$ cat src/rtl/mul_arbiter.sv
// mul_arbiter: round-robin front end that shares one sequential multiplier among NREQ clients.
// Define MUL_ARB_TIMEOUT_EN to compile in a watchdog that aborts a job stuck waiting for mul_done.
module mul_arbiter #(
  parameter int N       = 32,
  parameter int NREQ    = 4,
  parameter int TIMEOUT = 48
) (
  input  logic                clk,
  input  logic                rst,
  input  logic [NREQ-1:0]     req,
  input  logic [NREQ*N-1:0]   req_a,
  input  logic [NREQ*N-1:0]   req_b,
  output logic [NREQ-1:0]     gnt,
  output logic [NREQ-1:0]     resp_valid,
  output logic [2*N-1:0]      resp_product,
  output logic                resp_err,
  output logic                mul_start,
  output logic [N-1:0]        mul_multiplicand,
  output logic [N-1:0]        mul_multiplier,
  input  logic [2*N-1:0]      mul_product,
  input  logic                mul_busy,
  input  logic                mul_done
);

  localparam int IW = (NREQ > 1) ? $clog2(NREQ) : 1;

  typedef enum logic [1:0] {
    S_IDLE,
    S_ISSUE,
    S_WAIT,
    S_RESP
  } state_t;

  state_t          r_state;
  state_t          w_state_next;

  logic [IW-1:0]   r_ptr;
  logic [IW-1:0]   r_winner;
  logic [NREQ-1:0] r_gnt;
  logic [NREQ-1:0] r_resp_valid;
  logic [2*N-1:0]  r_resp_product;
  logic            r_mul_start;
  logic [N-1:0]    r_mul_a;
  logic [N-1:0]    r_mul_b;

  logic [IW-1:0]   w_idx [NREQ];
  logic [NREQ-1:0] w_rot;
  logic [N-1:0]    w_req_a [NREQ];
  logic [N-1:0]    w_req_b [NREQ];
  logic [IW-1:0]   w_pick;
  logic [NREQ-1:0] w_pick_oh;
  logic [NREQ-1:0] w_win_oh;
  logic [IW-1:0]   w_ptr_next;
  logic            w_found;
  logic            w_take;
  logic            w_finish;
  logic            w_timeout;

  // w_rot[k] is the request that sits k places after the pointer, so the
  // lowest set bit of w_rot is the round-robin winner.
  generate
    for (genvar gi = 0; gi < NREQ; gi++) begin : g_client
      logic [IW:0] w_sum;
      assign w_sum         = {1'b0, r_ptr} + (IW+1)'(gi);
      assign w_idx[gi]     = (w_sum >= (IW+1)'(NREQ)) ? IW'(w_sum - (IW+1)'(NREQ)) : w_sum[IW-1:0];
      assign w_rot[gi]     = req[w_idx[gi]];
      assign w_req_a[gi]   = req_a[gi*N +: N];
      assign w_req_b[gi]   = req_b[gi*N +: N];
      assign w_pick_oh[gi] = (w_pick == IW'(gi));
      assign w_win_oh[gi]  = (r_winner == IW'(gi));
    end
  endgenerate

  always_comb begin
    w_pick = r_ptr;
    for (int k = NREQ - 1; k >= 0; k--) begin
      if (w_rot[k]) begin
        w_pick = w_idx[k];
      end
    end
  end

  assign w_found    = |req;
  assign w_ptr_next = (r_winner == IW'(NREQ - 1)) ? '0 : r_winner + 1'b1;

  always_ff @(posedge clk or negedge rst) begin
    if (!rst) begin
      r_state <= S_IDLE;
    end else begin
      r_state <= w_state_next;
    end
  end

  always_comb begin
    w_state_next = r_state;
    w_take       = 1'b0;
    w_finish     = 1'b0;
    case (r_state)
      S_IDLE: begin
        if (w_found && !mul_busy) begin
          w_take       = 1'b1;
          w_state_next = S_ISSUE;
        end
      end
      S_ISSUE: begin
        w_state_next = S_WAIT;
      end
      S_WAIT: begin
        if (mul_done || w_timeout) begin
          w_finish     = 1'b1;
          w_state_next = S_RESP;
        end
      end
      S_RESP: begin
        w_state_next = S_IDLE;
      end
      default: begin
        w_state_next = S_IDLE;
      end
    endcase
  end

  // gnt/mul_start and resp_valid are one-cycle pulses: cleared every cycle unless re-armed.
  always_ff @(posedge clk or negedge rst) begin
    if (!rst) begin
      r_ptr          <= '0;
      r_winner       <= '0;
      r_gnt          <= '0;
      r_resp_valid   <= '0;
      r_resp_product <= '0;
      r_mul_start    <= 1'b0;
      r_mul_a        <= '0;
      r_mul_b        <= '0;
    end else begin
      r_gnt        <= '0;
      r_resp_valid <= '0;
      r_mul_start  <= 1'b0;
      if (w_take) begin
        r_winner    <= w_pick;
        r_gnt       <= w_pick_oh;
        r_mul_start <= 1'b1;
        r_mul_a     <= w_req_a[w_pick];
        r_mul_b     <= w_req_b[w_pick];
      end
      if (w_finish) begin
        r_resp_valid   <= w_win_oh;
        r_resp_product <= w_timeout ? '0 : mul_product;
      end
      if (r_state == S_RESP) begin
        r_ptr <= w_ptr_next;
      end
    end
  end

`ifdef MUL_ARB_TIMEOUT_EN
  localparam int CW = $clog2(TIMEOUT + 1);

  logic [CW-1:0] r_wd_cnt;
  logic          r_resp_err;

  // Counter reads 0 in the first WAIT cycle; abort fires in the TIMEOUT-th WAIT cycle.
  always_ff @(posedge clk or negedge rst) begin
    if (!rst) begin
      r_wd_cnt   <= '0;
      r_resp_err <= 1'b0;
    end else begin
      r_wd_cnt   <= (r_state == S_WAIT) ? r_wd_cnt + 1'b1 : '0;
      r_resp_err <= w_finish && w_timeout;
    end
  end

  assign w_timeout = (r_state == S_WAIT) && !mul_done && (r_wd_cnt == CW'(TIMEOUT - 1));
  assign resp_err  = r_resp_err;
`else
  logic w_unused_timeout;
  assign w_unused_timeout = (TIMEOUT != 0);
  assign w_timeout        = 1'b0;
  assign resp_err         = 1'b0;
`endif

  assign gnt              = r_gnt;
  assign resp_valid       = r_resp_valid;
  assign resp_product     = r_resp_product;
  assign mul_start        = r_mul_start;
  assign mul_multiplicand = r_mul_a;
  assign mul_multiplier   = r_mul_b;

endmodule

$ cat config.mk
export PLATFORM = ihp-sg13g2
export DESIGN_NAME = mul_arbiter
export DESIGN_NICKNAME = d
export VERILOG_FILES = /design/src/rtl/mul_arbiter.sv
export SDC_FILE = /design/constraint.sdc
export NUM_CORES = 1
export LEC_CHECK = 0
export BUFFER_PORTS_ARGS = -buffer_cell sg13g2_buf_4
export CAP_MARGIN = 20
export CORE_ASPECT_RATIO = 0.5
export CORE_MARGIN = 20
export CORE_UTILIZATION = 52
export CTS_BUF_LIST = sg13g2_buf_8
export CTS_CLUSTER_SIZE = 4
export DETAILED_ROUTE_END_ITERATION = 8
export GPL_TIMING_DRIVEN = 1
export PLACE_DENSITY_LB_ADDON = 0.25
export SETUP_SLACK_MARGIN = 0.4
export SYNTH_ARGS = -nofsm -noshare
export SYNTH_HDL_FRONTEND = slang
export SYNTH_SLANG_ARGS = --single-unit
$ cat constraint.sdc
create_clock -name clk -period 1.8 [get_ports clk]
set_input_delay 0.09 -clock clk [delete_from_list [all_inputs] [get_ports clk]]
set_output_delay 0.09 -clock clk [all_outputs]
set_load 0.005 [all_outputs]
==> flow_metrics.py, run 1 <==
metrics = {
    "global_routing": {
        "use_metal3": 0.204,
        "grt_use_total": 0.160,
        "metal4_usage": 0.0296,
        "grtUsagemetal2": 0.440,
        "antenna_found_initial": 0,
        "grt_first_pass_wirelength_um": 75100,
        "grt_pass1_vias": 8684,
        "grt_max_degree": 17,
        "busiest_layer": "Metal2",
        "overflow": 0,
    },
    "critical_path": {
        "r2r-end": "resp_product[14]",
        "worst-setup-path-type": "reg -> reg",
        "worstSetupEndpointType": "flop",
        "worstSetupStartpoint": "r_state[1]",
        "crit_required_ns": 1.97,
        "rr_worst_depth": 4,
        "arrival_ns": 1.64,
        "path_max_fanout": 8,
        "crit_path_start_kind": "flop",
        "r2r_slack_ns": 0.33,
        "reg2reg_from": "r_state[1]",
    },
    "logic_synthesis": {
        "synthCells": 666,
        "ys_types": 35,
        "syn-num-nets": 994,
        "ys_seq_elements": 143,
        "syn_area_per_cell_sq_um": 21.1,
        "synth_warnings": 1,
        "ys.flop_type": "dfrbpq_1",
        "yosysSeqAreaShare": 0.500,
        "netlist_area_sq_um": 14000,
    },
    "cells_and_area": {
        "syn2layout_area_growth_pct": 63.1,
        "final_cells": 1328,
        "layout_commonest_cell": "buf_4",
        "fillCellCount": 739,
        "drive_gt1_frac": 0.469,
        "mostFrequentLayoutCells": "buf_4 (474), dfrbpq_1 (141), mux2_1 (122), buf_1 (86), inv_1 (84)",
        "fin_nets": 1643,
        "antenna_cells": 0,
    },
    "sta": {
        "max_freq_mhz": 679,
        "setup_violations": 0,
        "drv_slew": 0,
        "finalSetupTns_ns": 0,
        "final.setup_skew_ns": 0.0136,
        "worst_slack_ns": 0.328,
        "period_share": 0.818,
        "max_slew_margin": 0.828,
        "worstMarginPinSlew_ns": 0.431,
        "drv_fanout": 1,
        "timing.hold.ws_ns": 0.0425,
        "hold_viol": 0,
        "rsz0062_at_grt": "yes",
        "period_minus_slack_ns": 1.47,
    },
    "routing": {
        "drt-total-wl_um": 55300,
        "wl_per_cell_um": 41.6,
        "drt_iter0_markers": 854,
        "ant_nets": 0,
        "vias_per_cell": 6.49,
        "dr.pass1.iters": 5,
        "drc": 0,
        "vias": 8613,
    },
    "place": {
        "hpwl_um": 37200,
        "place_congestion": 0.606,
        "placedCellCount": 1183,
        "place_ws_ns": 0.253,
        "port_buffers": 464,
    },
    "clock_tree": {
        "cts_htree_levels": 5,
        "clk_pin_slew_ns": 0.03,
        "clock-sinks": 143,
        "clk_latency_ns": 0.31,
        "cts_root_buf": "buf_8",
        "cts_tree": "done",
        "cts_buffers": 49,
        "clock_path_buffers": 3,
    },
    "power": {
        "peakVddDrop_v": 0.00843,
        "cellLeakagePower_uw": 0.504,
        "powerDensity_nw_per_um2": 719,
    },
    "floorplanning": {
        "ios": 466,
        "core_area_sq_um": 26300,
        "dieArea_sq_um": 42500,
        "die_x_um": 272,
        "row_count": 30,
        "start_util": 0.533,
        "nWellTaps": 0,
        "die_h_um": 156,
    },
    "min_path": {
        "hold_start": "req_a[95]",
        "hold_path_depth": 3,
        "hold_class": "in -> reg",
        "hold_end": "mul_multiplicand[31]",
    },
    "run": {
        "cap_violations": 0,
    },
    "outcome": {
        "status": "finished with violations",
        "failed_checks": "fanout limit",
    },
}
-- per-stage QoR --
step | power (uW) | cell area, sq um | util
floorplan | 10100 | 14000 | -
global placement | 12300 | 20300 | 0.772
detailed placement | 12500 | 20300 | 0.772
CTS | 15900 | 22700 | 0.863
global route | 17000 | 22900 | 0.870
finish | 16500 | 22900 | 0.870
-- routing by layer --
layer   share of wire  wire (um)
Metal4          0.096       5310
Metal2           0.55      30600
Metal5        0.00067         37
Metal3           0.35      19300
-- area by class of cell --
class / instances / area (sq um) / share of cell area
Inverter: 73 / 412 / 0.0180
Clock inverter: 15 / 81.6 / 0.00357
Timing Repair Buffer: 658 / 8920 / 0.390
Tie cell: 1 / 7.26 / 0.000317
Multi-Input combinational cell: 389 / 5290 / 0.231
Clock buffer: 49 / 1160 / 0.0505
Sequential cell: 143 / 7010 / 0.307
-- sequential cells by signal (all words and copies together) (netlist names) --
signal and flops:
r_winner 2, mul_multiplier 32, resp_valid 4, resp_product 64, gnt 4, mul_start 1
r_ptr 2, r_state 2, mul_multiplicand 32
-- worst max-delay path by stage --
| stage | endpoint | cells past startpoint |
|---|---|---|
| final | resp_product[14] | 4 |
| after global routing | resp_product[14] | 4 |
| after CTS | mul_multiplier[15] | 8 |
| after detailed placement | mul_multiplicand[26] | 10 |
| after global placement | mul_multiplicand[26] | 10 |
| after floorplan | mul_multiplicand[3] | 9 |
-- Yosys cell counts (6+ instances only) --
master,n,area [sq um]
buf_2,14,127
a22oi_1,65,705
o21ai_1,17,154
buf_1,13,94.3
buf_16,16,726
inv_1,69,376
a221oi_1,64,929
a21o_1,12,152
dfrbpq_1,143,7010
buf_8,13,307
mux2_1,122,2210
nor2_1,6,43.5
nand2_2,57,621
nand2_1,15,109
-- logic make-up (layout without fill, tap and decap cells) --
family          after synthesis  after routing  share of synthesized area
flops                       143            143                      0.500
xor+xnor                      2              2                    0.00207
buf+inv                     133            795                      0.123
simple gates                100            100                     0.0730
mux                         122            122                      0.158
other cells                   1              1                   0.000518
compound gates              165            165                      0.144
-- report_power, final --
| part | switching, uW | internal [uW] |
|---|---|---|
| combinational | 2720 | 3380 |
| clock | 1230 | 2020 |
| sequential | 747 | 6350 |
| total | 4700 | 11800 |
-- worst max-delay path: stages (launching register included) --
cell,delay [ns]
dfrbpq_1,0.23
nand3b_1,0.39
buf_2,0.26
buf_1,0.25
mux2_1,0.21
-- timing repair --
action                     4_1_cts  5_1_grt
hold buffers                    69        1
hold endpoints to repair        69        1
gates resized for setup         15       24
setup endpoints to repair       63       63
pin swaps                        0       15
setup buffers                    0       11
(Power assumes the default switching activity.)
==> inputs of run 2 (changes only) <==
Settings changed: ABC_AREA set to 1, CORE_UTILIZATION 52 to 43.
Clock period 1.8 ns to 1.3 ns, I/O delays scaled along.
==> run 2 against run 1 <==
Compared with the run above:
- hold slack better by 0.0043 ns
- critical path type unchanged
- via count up 7.2%
- first-iteration DRC count down 30%
- critical endpoint is now mul_multiplier[26]
- non-clock buffer count up 63
- critical path depth up 12
- clock-buffer cell count unchanged
- wire length down 4.0%
- the run ends with fanout limit, setup timing unresolved
==> flow_metrics.py, run 2 <==
metrics = {
    "place": {
        "place_ws_ns": -0.457,
        "place_congestion": 0.568,
        "placedCellCount": 1425,
        "hpwl_um": 40700,
        "port_buffers": 464,
    },
    "cells_and_area": {
        "syn2layout_area_growth_pct": 84.1,
        "antenna_cells": 0,
        "mostFrequentLayoutCells": "buf_4 (480), nand3_1 (194), dfrbpq_1 (140), nor2b_1 (121), buf_8 (99)",
        "largest_reg_flops": 64,
        "layout_commonest_cell": "buf_4",
        "fin_nets": 1895,
        "drive_gt1_frac": 0.449,
        "final_cells": 1580,
    },
    "sta": {
        "worstMarginPinSlew_ns": 0.252,
        "final.setup_skew_ns": 0.0104,
        "max_slew_margin": 0.899,
        "finalSetupTns_ns": -24.62,
        "rsz0062_at_grt": "yes",
        "drv_slew": 0,
        "worst_slack_ns": -0.415,
        "hold_viol": 0,
        "drv_fanout": 1,
        "setup_violations": 70,
        "period_minus_slack_ns": 1.72,
        "max_freq_mhz": 583,
        "period_share": 1.32,
    },
    "logic_synthesis": {
        "syn_area_per_cell_sq_um": 16.2,
        "synth_top_area_frac": 0.500,
        "syn-num-nets": 1192,
        "netlist_area_sq_um": 14000,
        "yosys-top-cells-count": "nand3_1 (194), dfrbpq_1 (143), nor2b_1 (128)",
        "synthCells": 864,
        "synth.largest_area_cell": "dfrbpq_1",
        "yosys-top-cells-area": "dfrbpq_1 (50%), nand3_1 (13%), mux2_1 (8.3%)",
        "synth_warnings": 1,
        "ys_types": 25,
        "ys_seq_elements": 143,
        "yosysSeqAreaShare": 0.500,
        "ys.flop_type": "dfrbpq_1",
        "synth.most_common_cell": "nand3_1",
    },
    "clock_tree": {
        "clk_pin_slew_ns": 0.03,
        "clk_latency_ns": 0.30,
        "cts_tree": "done",
        "cts_root_buf": "buf_8",
        "clock_path_buffers": 3,
        "cts_htree_levels": 5,
        "clock-sinks": 143,
        "cts_buffers": 49,
    },
    "floorplanning": {
        "ios": 466,
        "die_x_um": 295,
        "row_count": 33,
        "die_h_um": 168,
        "core_area_sq_um": 31800,
        "dieArea_sq_um": 49500,
        "nWellTaps": 0,
        "start_util": 0.441,
    },
    "routing": {
        "dr.pass1.iters": 4,
        "vias_per_cell": 5.84,
        "wl_per_cell_um": 33.6,
        "drc": 0,
        "drt-total-wl_um": 53100,
        "vias": 9231,
        "drt_iter0_markers": 599,
        "ant_nets": 0,
    },
    "global_routing": {
        "grt_first_pass_wirelength_um": 77300,
        "antenna_found_initial": 0,
        "grt_use_total": 0.137,
        "grt_max_degree": 17,
        "overflow": 0,
        "grt_pass1_vias": 9473,
    },
    "outcome": {
        "status": "finished with violations",
        "failed_checks": "fanout limit, setup timing",
    },
    "critical_path": {
        "worstSetupEndpointType": "flop",
        "arrival_ns": 1.88,
        "worst-setup-path-type": "reg -> reg",
        "path_max_fanout": 7,
        "crit_path_start_kind": "flop",
        "crit_required_ns": 1.47,
    },
    "min_path": {
        "hold_class": "in -> reg",
    },
    "run": {
        "cap_violations": 0,
    },
}
-- run 2: cells by family after synthesis --
family	after synthesis	synth area share
simple gates	505	0.315
flops	143	0.500
buf+inv	76	0.0515
compound gates	72	0.0466
mux	64	0.0829
xor+xnor	3	0.00311
other cells	1	0.000518
-- run 2: per-layer routing --
metal   vias up  wire, um  track usage
Metal4        2      2910       0.0110
Metal3      368     16900        0.161
Metal5        -        20            0
Metal2     4404     33300        0.409
Metal1     4457         -            -
-- run 2: what timing repair did --
action,4_1_cts,5_1_grt
setup buffers,17,10
hold buffers,64,0
cloned,0,0
setup endpoints to repair,120,130
pin swaps,19,20
hold endpoints to repair,64,0
resized for setup,137,39
-- run 2: final timing paths --
path | start | slack (ns) | cells after the start | end
worst min-delay path | req_b[30] | 0.05 | 4 | mul_multiplier[30]
max in group asynchronous | rst | 0.76 | 3 | mul_multiplier[11]
worst max register to register | r_ptr[0] | -0.42 | 16 | mul_multiplier[26]
min in group asynchronous | rst | 0.12 | 2 | resp_product[7]
worst max-delay path | r_ptr[0] | -0.42 | 16 | mul_multiplier[26]
worst min register to register | resp_product[47] | 0.32 | 1 | resp_product[47]
-- run 2: area by class of cell --
cell class,count,area (sq um)
clock inverter,15,81.6
inverter,7,50.8
clock buffer,49,1160
fill,1106,6000
timing repair buffer,721,10900
multi-input combinational,644,6550
tie,1,7.26
sequential,143,7010
-- run 2: worst max-delay path: stages (launching register included) --
cell and delay (ns):
dfrbpq_2 0.19, buf_8 0.08, xnor2_1 0.10, buf_2 0.09, and2_2 0.09, nor2_2 0.07, nand2_2 0.09, buf_2 0.09
nand3_1 0.05, nand2_2 0.06, buf_1 0.08, nor2_2 0.14, buf_8 0.14, buf_16 0.09, a21oi_2 0.05, nor2b_1 0.10
nor2b_1 0.07
-- run 2: metrics by stage --
stage	util	cell area [sq um]	hold slack, ns
finish	0.811	25800	0.0469
global route	0.811	25800	0.0383
CTS	0.799	25400	0.0273
detailed placement	0.690	22000	0.260
global placement	0.690	21900	0.260
floorplan	-	14200	0.162
Power of run 2 is not shown: default switching activity piles up to over one toggle a cycle in this logic, so the estimate is an artifact.
